### config.mk
export PLATFORM = asap7
export DESIGN_NAME = fetch_pc_stage
export DESIGN_NICKNAME = d
export VERILOG_FILES = /design/src/rtl/fetch_pc_stage.sv
export SDC_FILE = /design/constraint.sdc
export NUM_CORES = 1
export LEC_CHECK = 0
export BUFFER_PORTS_ARGS = -buffer_cell BUFx2_ASAP7_75t_R
export CAP_MARGIN = 20
export CELL_PAD_IN_SITES_DETAIL_PLACEMENT = 1
export CELL_PAD_IN_SITES_GLOBAL_PLACEMENT = 1
export CORE_AREA = 2 2 16.1 16.3
export CORNER = WC
export DETAILED_ROUTE_END_ITERATION = 12
export DIE_AREA = 0 0 18.1 18.3
export PLACE_DENSITY = 0.8
export SLEW_MARGIN = 20
export SYNTH_ARGS = -nofsm -noshare
export SYNTH_HDL_FRONTEND = slang
export SYNTH_SLANG_ARGS = --single-unit
### constraint.sdc
# times in ps, capacitances in fF
create_clock -name clk -period 820 [get_ports clk]
set_clock_uncertainty 5 [all_clocks]
set_input_delay 246 -clock clk [delete_from_list [all_inputs] [get_ports clk]]
set_output_delay 246 -clock clk [all_outputs]
set_load 5 [all_outputs]
### src/rtl/fetch_pc_stage.sv
// rtl/fetch_pc_stage.sv - Instruction-fetch stage: program counter, IF/ID register, redirect, fault and halt
//
// Purpose:
//   Owns the program counter that addresses instruction memory and captures
//   the returned instruction word into the IF/ID pipeline register. Handles
//   stall, flush on redirect, misaligned-target fault and the end-of-memory halt.
//
// Ports:
//   clk             in   1   rising-edge clock
//   rst             in   1   asynchronous active-high reset
//   stall           in   1   hold PC and IF/ID this cycle
//   redirect        in   1   taken branch/jump from downstream
//   redirect_target in  32   byte address of redirect target
//   Instr_In        in  32   instruction word at PC_Out (combinational memory)
//   PC_Out          out 32   current fetch address
//   ifid_valid      out  1   IF/ID holds a real instruction
//   ifid_pc         out 32   PC of the instruction in IF/ID
//   ifid_instr      out 32   instruction word in IF/ID
//   halted          out  1   fetch stopped (end of memory or fault)
//   fault           out  1   sticky misaligned-redirect indication

module fetch_pc_stage #(
    parameter logic [31:0] RESET_PC   = 32'h0000_0000,
    parameter int          IMEM_BYTES = 44,
    parameter logic [31:0] NOP_INSTR  = 32'h0000_0013
) (
    input  logic        clk,
    input  logic        rst,
    input  logic        stall,
    input  logic        redirect,
    input  logic [31:0] redirect_target,
    input  logic [31:0] Instr_In,
    output logic [31:0] PC_Out,
    output logic        ifid_valid,
    output logic [31:0] ifid_pc,
    output logic [31:0] ifid_instr,
    output logic        halted,
    output logic        fault
);

    // Last address whose word lies entirely inside instruction memory.
    localparam logic [31:0] LAST_PC = 32'(IMEM_BYTES - 4);

    typedef enum logic [1:0] {
        S_BOOT = 2'd0,
        S_RUN  = 2'd1,
        S_HALT = 2'd2
    } state_t;

    state_t      r_state;
    logic [31:0] r_pc;
    logic        r_ifid_valid;
    logic [31:0] r_ifid_pc;
    logic [31:0] r_ifid_instr;
    logic        r_halted;
    logic        r_fault;

    state_t      w_state_nxt;
    logic [31:0] w_pc_nxt;
    logic        w_ifid_valid_nxt;
    logic [31:0] w_ifid_pc_nxt;
    logic [31:0] w_ifid_instr_nxt;
    logic        w_halted_nxt;
    logic        w_fault_nxt;

    logic        w_target_aligned;
    logic        w_at_last_pc;

    assign w_target_aligned = (redirect_target[1:0] == 2'b00);
    assign w_at_last_pc     = (r_pc >= LAST_PC);

    always_ff @(posedge clk or posedge rst) begin
        if (rst) begin
            r_state      <= S_BOOT;
            r_pc         <= RESET_PC;
            r_ifid_valid <= 1'b0;
            r_ifid_pc    <= 32'h0000_0000;
            r_ifid_instr <= NOP_INSTR;
            r_halted     <= 1'b0;
            r_fault      <= 1'b0;
        end else begin
            r_state      <= w_state_nxt;
            r_pc         <= w_pc_nxt;
            r_ifid_valid <= w_ifid_valid_nxt;
            r_ifid_pc    <= w_ifid_pc_nxt;
            r_ifid_instr <= w_ifid_instr_nxt;
            r_halted     <= w_halted_nxt;
            r_fault      <= w_fault_nxt;
        end
    end

    always_comb begin
        w_state_nxt      = r_state;
        w_pc_nxt         = r_pc;
        w_ifid_valid_nxt = r_ifid_valid;
        w_ifid_pc_nxt    = r_ifid_pc;
        w_ifid_instr_nxt = r_ifid_instr;
        w_halted_nxt     = r_halted;
        w_fault_nxt      = r_fault;

        case (r_state)
            // Memory output is not trusted on the first cycle after reset,
            // so nothing is captured and all control inputs are ignored.
            S_BOOT: begin
                w_state_nxt = S_RUN;
            end

            S_RUN: begin
                if (redirect) begin
                    // Any redirect squashes the instruction that was being
                    // fetched down the wrong path.
                    w_ifid_valid_nxt = 1'b0;
                    w_ifid_pc_nxt    = 32'h0000_0000;
                    w_ifid_instr_nxt = NOP_INSTR;
                    if (w_target_aligned) begin
                        w_pc_nxt = redirect_target;
                    end else begin
                        w_fault_nxt  = 1'b1;
                        w_halted_nxt = 1'b1;
                        w_state_nxt  = S_HALT;
                    end
                end else if (!stall) begin
                    w_ifid_pc_nxt    = r_pc;
                    w_ifid_instr_nxt = Instr_In;
                    w_ifid_valid_nxt = 1'b1;
                    // The last word is still delivered; only the PC stops.
                    if (w_at_last_pc) begin
                        w_halted_nxt = 1'b1;
                        w_state_nxt  = S_HALT;
                    end else begin
                        w_pc_nxt = r_pc + 32'd4;
                    end
                end
            end

            // Clearing valid on every HALT edge is equivalent to clearing it
            // on the first one, so the final instruction shows for one cycle.
            S_HALT: begin
                w_ifid_valid_nxt = 1'b0;
                w_ifid_instr_nxt = NOP_INSTR;
            end

            default: begin
                w_state_nxt = S_BOOT;
            end
        endcase
    end

    assign PC_Out     = r_pc;
    assign ifid_valid = r_ifid_valid;
    assign ifid_pc    = r_ifid_pc;
    assign ifid_instr = r_ifid_instr;
    assign halted     = r_halted;
    assign fault      = r_fault;

endmodule
==> out/summary.md, run 1 <==
The run finished with clean final reports. Relative to the synthesized area, the layout overhead comes to 22.6%. By area, the combinational part of the netlist is dominated by compound AO/OA/AOI/OAI gates.

Data arrives at the worst endpoint at 347 ps. The run gives 0 as the post-route DRC violation count. The number of setup buffers added after CTS is 0, and the post-synthesis average cell area is 0.140 um^2.

Synthesis produced 533 cells. Hold is met by 75.6 ps. Number of global-route vias before repair: 5507. At the pin with the least slew margin, the transition time is 206 ps. TritonCTS built the clock tree. The synthesized-area fraction occupied by xor and xnor cells was 0%. The logs give 331 um^2 for the full die area and 2130 um for the overall routed net length. After legalization and detailed placement, the total HPWL measured 1600 um.

The count of H-tree levels built during CTS is 3. Summed over all layers, the global routing overflow is 0. Setup violations remaining at the end of the flow were counted as 0. After synthesis the netlist holds a flip-flop and latch count of 101. The number of buffer cells added on primary ports was 166. After floorplanning, the core was divided into 52 placement rows.

For the worst setup path, the data required time is 569 ps. The clock-pin slew of the registers on the worst-case setup and hold paths works out to 46 ps. Overall track demand over capacity in global routing: 7.58%. For the number of endpoints with negative hold slack in the final report, the log shows 0.

Counting instances in the post-synthesis netlist gives the leading cell types as INVx1 (111), DFFASRHQNx1 (101), BUFx2 (63). The synthesized netlist devotes 12.7% of its cell area to simple gates. The final net count was 812. The post-synthesis cell area came out at 74.4 um^2.

Ranked by total cell area, the synthesized netlist is headed by DFFASRHQNx1 (51%), AO32x1 (7.5%), INVx1 (6.5%). The number of DRC violations after detailed-routing iteration 0 came out at 156. The share of the Yosys chip area taken by registers is 51.5%. The worst path needs 598 ps of the cycle, external delays included. The sum of negative setup slack is 0 ps.

The ratio of cells with drive above 1 in the final layout came out at 30.7%. The run gives 0 as the max-slew violation total from the final report. The worst hold path belongs to the class flop to flop. Entering global routing, the biggest net connects 91 pins. For this run, the top clock speed supported by timing is 1.67 GHz.

No sink is reached through more buffers than the 2 on the longest clock path. The average vias per placed instance is 6.88, and the worst slew margin relative to its limit is 35.5%. Routability-driven placement finished with a final weighted congestion of 0.571. The wire length per cell came out at 2.49 um. Synthesis instantiated 33 different standard cells from the library. After clock tree synthesis, the repair step resized 0 gates. The worst-path maximum fanout is 6. Most used flip-flop cell after synthesis: DFFASRHQNx1. In the synthesized netlist the async set-or-reset flop fraction comes to 100%. Max-cap violations in this run came to 0.

The clock net in this run drives a total of 101 sinks. The worst setup path is captured at an output port. The critical path is of the flop to output port type.

For the leakage power of the design, the log shows 959 nW. Dividing total power by cell area gives a power density of 1710 nW/um^2. Yosys instantiated no cell more often than INVx1. The height of the die was 18.3 um; the CTS buffer count was 9. The post-route antenna net violation count was 0; the worst-skew pair later-pin latency was 99 ps. STA classifies the critical path startpoint as a flop. The core region is 197 um^2. Counting the fill cells in the layout gives 1319. The top-level port count is 167. From left edge to right edge, the die measures 18.1 um.

The cell type contributing the most total cell area after synthesis is DFFASRHQNx1. The repair_antennas step left the layout with diodes totalling 0. The worst-case IR drop observed on VDD is 0.000666 V.

The area fraction in compound gates after synthesis is 21.1%. Summing the areas of all fa, ha and maj instances in the mapped netlist gives 0% of the synthesized area. The logs give 37.7% for the effective utilization at floorplan and 0 for the number of buffers inserted by hold repair at cts. In this run the biggest area consumer among cell types represents 51.5% of the synthesized area.

The portion of the clock cycle consumed by the worst path in the final layout was 72.9%; the count of vias placed by the detailed router was 5866. Setup repair after global routing left no endpoint under its margin. The first detailed-routing pass ran for 3 iterations.

The first global-routing pass estimated 3190 um of wire. The count of warnings emitted by yosys is 1. The tools report the clock root buffer as BUFx4.
## layout make-up
cell class              instances  area, um^2  share of cell area [%]
inverters                     114        5.10                    5.59
clock buffers                  12        1.47                    1.61
well taps                     104        3.03                    3.32
flip-flops and latches        101        38.3                    42.0
multi-input cells             242        25.2                    27.6
tie cells                     101        4.42                    4.84
repair buffers                175        13.1                    14.3
clock inverters                 4       0.671                   0.735
## worst max-delay path: stages (launching register included)
cell         delay [ps]
DFFASRHQNx1         132
INVx1                57
BUFx2                59
## cells by family after synthesis
logic type             Yosys count
buffers and inverters          189
flip-flops                     101
AND/OR/NAND/NOR                 99
other                            1
AO/OA/AOI/OAI                  143
## layer usage
layer / up-vias / wire length [um] / track usage, %
M7: - / 0 / 0
M6: 0 / 0 / 0
M5: 0 / 124 / 3.23
M4: 104 / 264 / 3.34
M3: 429 / 976 / 14.2
M2: 3232 / 760 / 16.6
M1: 2101 / - / -
## path summary, 6_finish.rpt
| kind | slack (ps) | startpoint | cells after the start | to |
|---|---|---|---|---|
| max in group asynchronous | 460 | rst | 3 | ifid_pc[30] |
| setup / recovery | 222 | PC_Out[20] | 2 | PC_Out[20] |
| setup reg to reg | 317 | PC_Out[27] | 5 | PC_Out[30] |
| hold reg to reg | 76 | halted | 1 | halted |
| hold / removal | 76 | halted | 1 | halted |
| min in group asynchronous | 174 | rst | 2 | ifid_pc[1] |
## where the power goes
part / internal, mW / switching [mW] / leakage [nW]
combinational: 0.00577 / 0.0101 / 715
sequential: 0.0690 / 0.0000202 / 210
clock: 0.0290 / 0.0411 / 33.7
## per-stage QoR
stage                     worst slack, ps  area (um^2)  util (%)  total power [mW]  cells
after CTS                             219         90.8      46.1             0.156    851
final                                 222         91.2      46.3             0.156    853
after detailed placement              135         88.7      45.0            0.0876    835
after global placement                139         88.7      45.0            0.0875    835
after floorplan                       256         78.8         -            0.0821    633
after global routing                  206         91.2      46.3             0.162    853
## registers in the layout, indices dropped and copies added (netlist names)
signal / flops
PC_Out: 32
fault: 1
halted: 1
ifid_instr: 32
ifid_pc: 32
ifid_valid: 1
r_state: 2
## cells in the final DEF (no fill, tap or decap), types with 7 or more instances in the layout
cell and n:
OA21x2 9, TIEHIx1 101, OA211x2 7, AND2x2 10, AND5x1 8, AO32x1 48
AND4x1 9, AO21x1 51, AND3x1 31, INVx1 109, AOI22x1 13, BUFx4 9
DFFASRHQNx1 101, BUFx2 171, NOR2x1 20
(Power assumes the default switching activity.)
==> run 2, diff against run 1 <==
- ABC_AREA: default -> 1
- CORE_AREA: 2 2 16.1 16.3 -> 2 2 16.2 16.4
- DIE_AREA: 0 0 18.1 18.3 -> 0 0 18.2 18.4
- PLACE_DENSITY: 0.8 -> 0.84
- clock period: 820 -> 590 ps (I/O delays scaled with it)
==> out/summary.md, run 2 <==
The tools report the post-layout utilization of the core as 50.4% (+4.1 points). The run gives 84 (-46%) as the number of DRC violations after detailed-routing iteration 0. The worst-skew pair later-pin latency came out at 101 ps (about the same).

The top layer used by detailed routing was M5. Of all cell types, the one taking the most synthesized area is DFFASRHQNx1. Count of warnings emitted by yosys: 1 (unchanged). The tools report the effective utilization at floorplan as 42.6% (+4.8 points).

The number of failing setup endpoints in the final timing report is 0 (unchanged). The run gives 0.559 (-2.1%) as the global placer's final weighted congestion. The height of the die was 18.4 um (+0.55%); the residual overflow from global routing was 0 (unchanged). The area occupied by registers is 38.3 um^2 (unchanged), and the number of buffers inserted by hold repair at cts is 0 (unchanged). The synthesized flop and latch total works out to 101 (unchanged).

The post-synthesis average cell area is 0.133 um^2 (-4.6%). The final instance area was 100 um^2 (+9.7%). The max-slew violation total from the final report was 0 (unchanged); the data required time of the critical path was 408 ps (-161 ps).

The commonest cells after synthesis are INVx1 (113), DFFASRHQNx1 (101), BUFx2 (81). The tools report the final net count as 898 (+11%). By instance count, the leading cell after synthesis is INVx1.

The logs give 0 (unchanged) for the post-route antenna net violation count and 1680 um (+5.3%) for the detailed placement HPWL. Most used flip-flop cell after synthesis: DFFASRHQNx1. The number of setup buffers added after CTS is 0 (unchanged), and the number of global-route vias before repair is 5970 (+8.4%). The portion of synthesized cell area occupied by the leading cell type came out at 45.3% (-6.2 points). The classification of the worst setup path was flop to output port.

The length of the first detailed-routing pass in iterations was 4 (+1); the sequential area share after synthesis was 45.3% (-6.2 points). The run gives 53 (-42%) as the largest net degree at the start of global routing. The most common cell after layout, fill and taps aside was BUFx2. For the worst slew margin relative to its limit, the log shows 36.8% (+1.4 points).

The final critical path takes up 90.7% of the cycle. Wire length of the first global-routing pass: 3300 um (+3.2%). Type of destination of the critical path: an output port.

The transition time at the pin with the least slew margin is 202 ps (-4.37 ps). Count of distinct cell types in the synthesized netlist: 33 (unchanged). Fraction of registers with async set or reset after synthesis: 100% (unchanged). The run gives 199 um^2 (+0.77%) as the area inside the core boundary. The clock period minus worst slack came out at 535 ps. The maximum clock insertion buffer count is 2 (unchanged), and the worst voltage drop across the vdd grid is 0.00118 V (+77%). The count of fill cells added during filler insertion is 1397 (+5.9%), and the highest attainable clock frequency is 1.87 GHz. The worst setup path is launched from a flop. The power per unit of standard cell area came out at 2160 nW/um^2 (+26%). TritonCTS built the clock tree.

The horizontal die dimension works out to 18.2 um (+0.55%). The count of H-tree levels built during CTS was 3 (unchanged). For the overall track demand over capacity in global routing, the log shows 7.77% (+0.19 points).

The tools report the post-cts resize count as 0 (unchanged). The overall routed net length is 2160 um (+1.5%), and the number of buffer cells added on primary ports is 166 (unchanged). The number of max-capacitance violations reported is 0 (unchanged), and the clock-pin slew of the registers on the worst-case setup and hold paths is 50 ps (+3 ps). The CTS buffer count is 9 (unchanged), and the post-route DRC violation count is 0 (unchanged). The count of vias placed by the detailed router was 6161 (+5.0%); the wire length per cell was 2.30 um (-7.8%). The number of endpoints with negative hold slack in the final report was 0 (unchanged); the M2 layer wirelength in the final routing was 757 um (-0.39%).

The path class of the lowest-slack min-delay path was flop to flop. Relative to the synthesized area, the layout overhead comes to 18.4%. The tools report the worst endpoint data arrival time as 353 ps (+6 ps). In this run the clock root is driven by a BUFx4.

The tools report the leakage power of the design as 1060 nW (+11%). For the CTS sink count, the log shows 101 (unchanged). The run gives 335 um^2 (+1.1%) as the full die area. The run finished with clean final reports.

The sum of negative setup slack was 0 ps (unchanged); the worst-path maximum fanout was 5 (-1). The sum of M4 wire segment lengths after detailed routing was 275 um (+4.2%); the row count was 52 (unchanged). The total cell area at the placement stage is 97.8 um^2 (+10%), and the average vias per placed instance is 6.56 (-4.6%). The number of instances in the synthesized netlist came out at 635 (+19%). Multi-input gate area in the final layout: 33.4 um^2 (+33%). The total inserted antenna cells is 0 (unchanged).

The tools report the top-level port count as 167 (unchanged). Setup repair after global routing left no endpoint under its margin. The tools report the post-synthesis cell area as 84.5 um^2 (+14%). The library cells used most frequently in the layout, excluding fill and tap cells, are BUFx2 (170), INVx1 (112), DFFASRHQNx1 (101), TIEHIx1 (101), NOR2x1 (60). The ratio of cells with drive above 1 in the final layout is 29.1% (-1.6 points), and the M3 routed wirelength is 994 um (+1.8%). Ranked by total cell area, the synthesized netlist is headed by DFFASRHQNx1 (45%), AO32x1 (7.9%), OAI21x1 (7.6%).
==> run 2: cell count changes in the layout (fill, tap and decap cells not counted), sizes merged, moves of 8 or more <==
cell,delta
AND5,-8
AO32,+9
NAND2,+46
OAI21,+52
AO21,-25
AOI22,-10
NOR2,+41
AND3,-25
AOI21,+10
==> run 2: cells by family after synthesis <==
| group | Yosys count | share of synthesized area (%) |
|---|---|---|
| buffers and inverters | 214 | 15.2 |
| and+or+nand+nor | 150 | 16.7 |
| DFF | 101 | 45.3 |
| xor gates and xnor gates | 5 | 0.949 |
| other | 1 | 0.0517 |
| AOI/OAI and AO/OA | 164 | 21.8 |
==> run 2: layout make-up <==
type | instances | share of cell area, %
repair buffers | 178 | 13.2
clock inverters | 6 | 1.12
flip-flops and latches | 101 | 38.3
clock buffers | 10 | 1.12
inverters | 120 | 5.46
tie cells | 101 | 4.42
well taps | 104 | 3.03
multi-input cells | 319 | 33.4
==> run 2: where the power goes <==
part | internal (mW) | leakage (nW) | switching, mW
registers | 0.0910 | 194 | 0.000783
clock network | 0.0341 | 32.4 | 0.0612
logic | 0.00980 | 838 | 0.0183
==> run 2: critical path: stages, from the launching register on <==
cell and delay [ps]:
DFFASRHQNx1 135, INVx1 58, BUFx2 60
==> run 2: final timing paths <==
kind / from / endpoint / slack, ps / depth (start not counted)
max: PC_Out[6] / PC_Out[6] / 55 / 2
min: fault / fault / 76 / 1
max reg2reg: PC_Out[15] / PC_Out[23] / 106 / 9
min reg2reg: fault / fault / 76 / 1
max in group asynchronous: rst / ifid_instr[15] / 308 / 3
min in group asynchronous: rst / ifid_instr[10] / 106 / 2
==> run 2: metrics by stage <==
step | hold WS, ps | cells | total power [mW] | worst slack (ps)
after floorplan | 72.6 | 735 | 0.114 | 78.3
after global placement | 77.9 | 923 | 0.124 | 16.3
after detailed placement | 75.7 | 923 | 0.124 | 13.0
after CTS | 75.9 | 939 | 0.218 | 46.4
after global routing | 78.6 | 939 | 0.225 | 37.0
final | 76.0 | 939 | 0.216 | 54.6
==> run 2: metal layers <==
layer  vias to the layer above  track usage, %
M1                        2292               -
M2                        3362            16.3
M3                         396            14.8
M4                         111            4.26
M5                           0            2.97
M6                           0               0
M7                           -               0
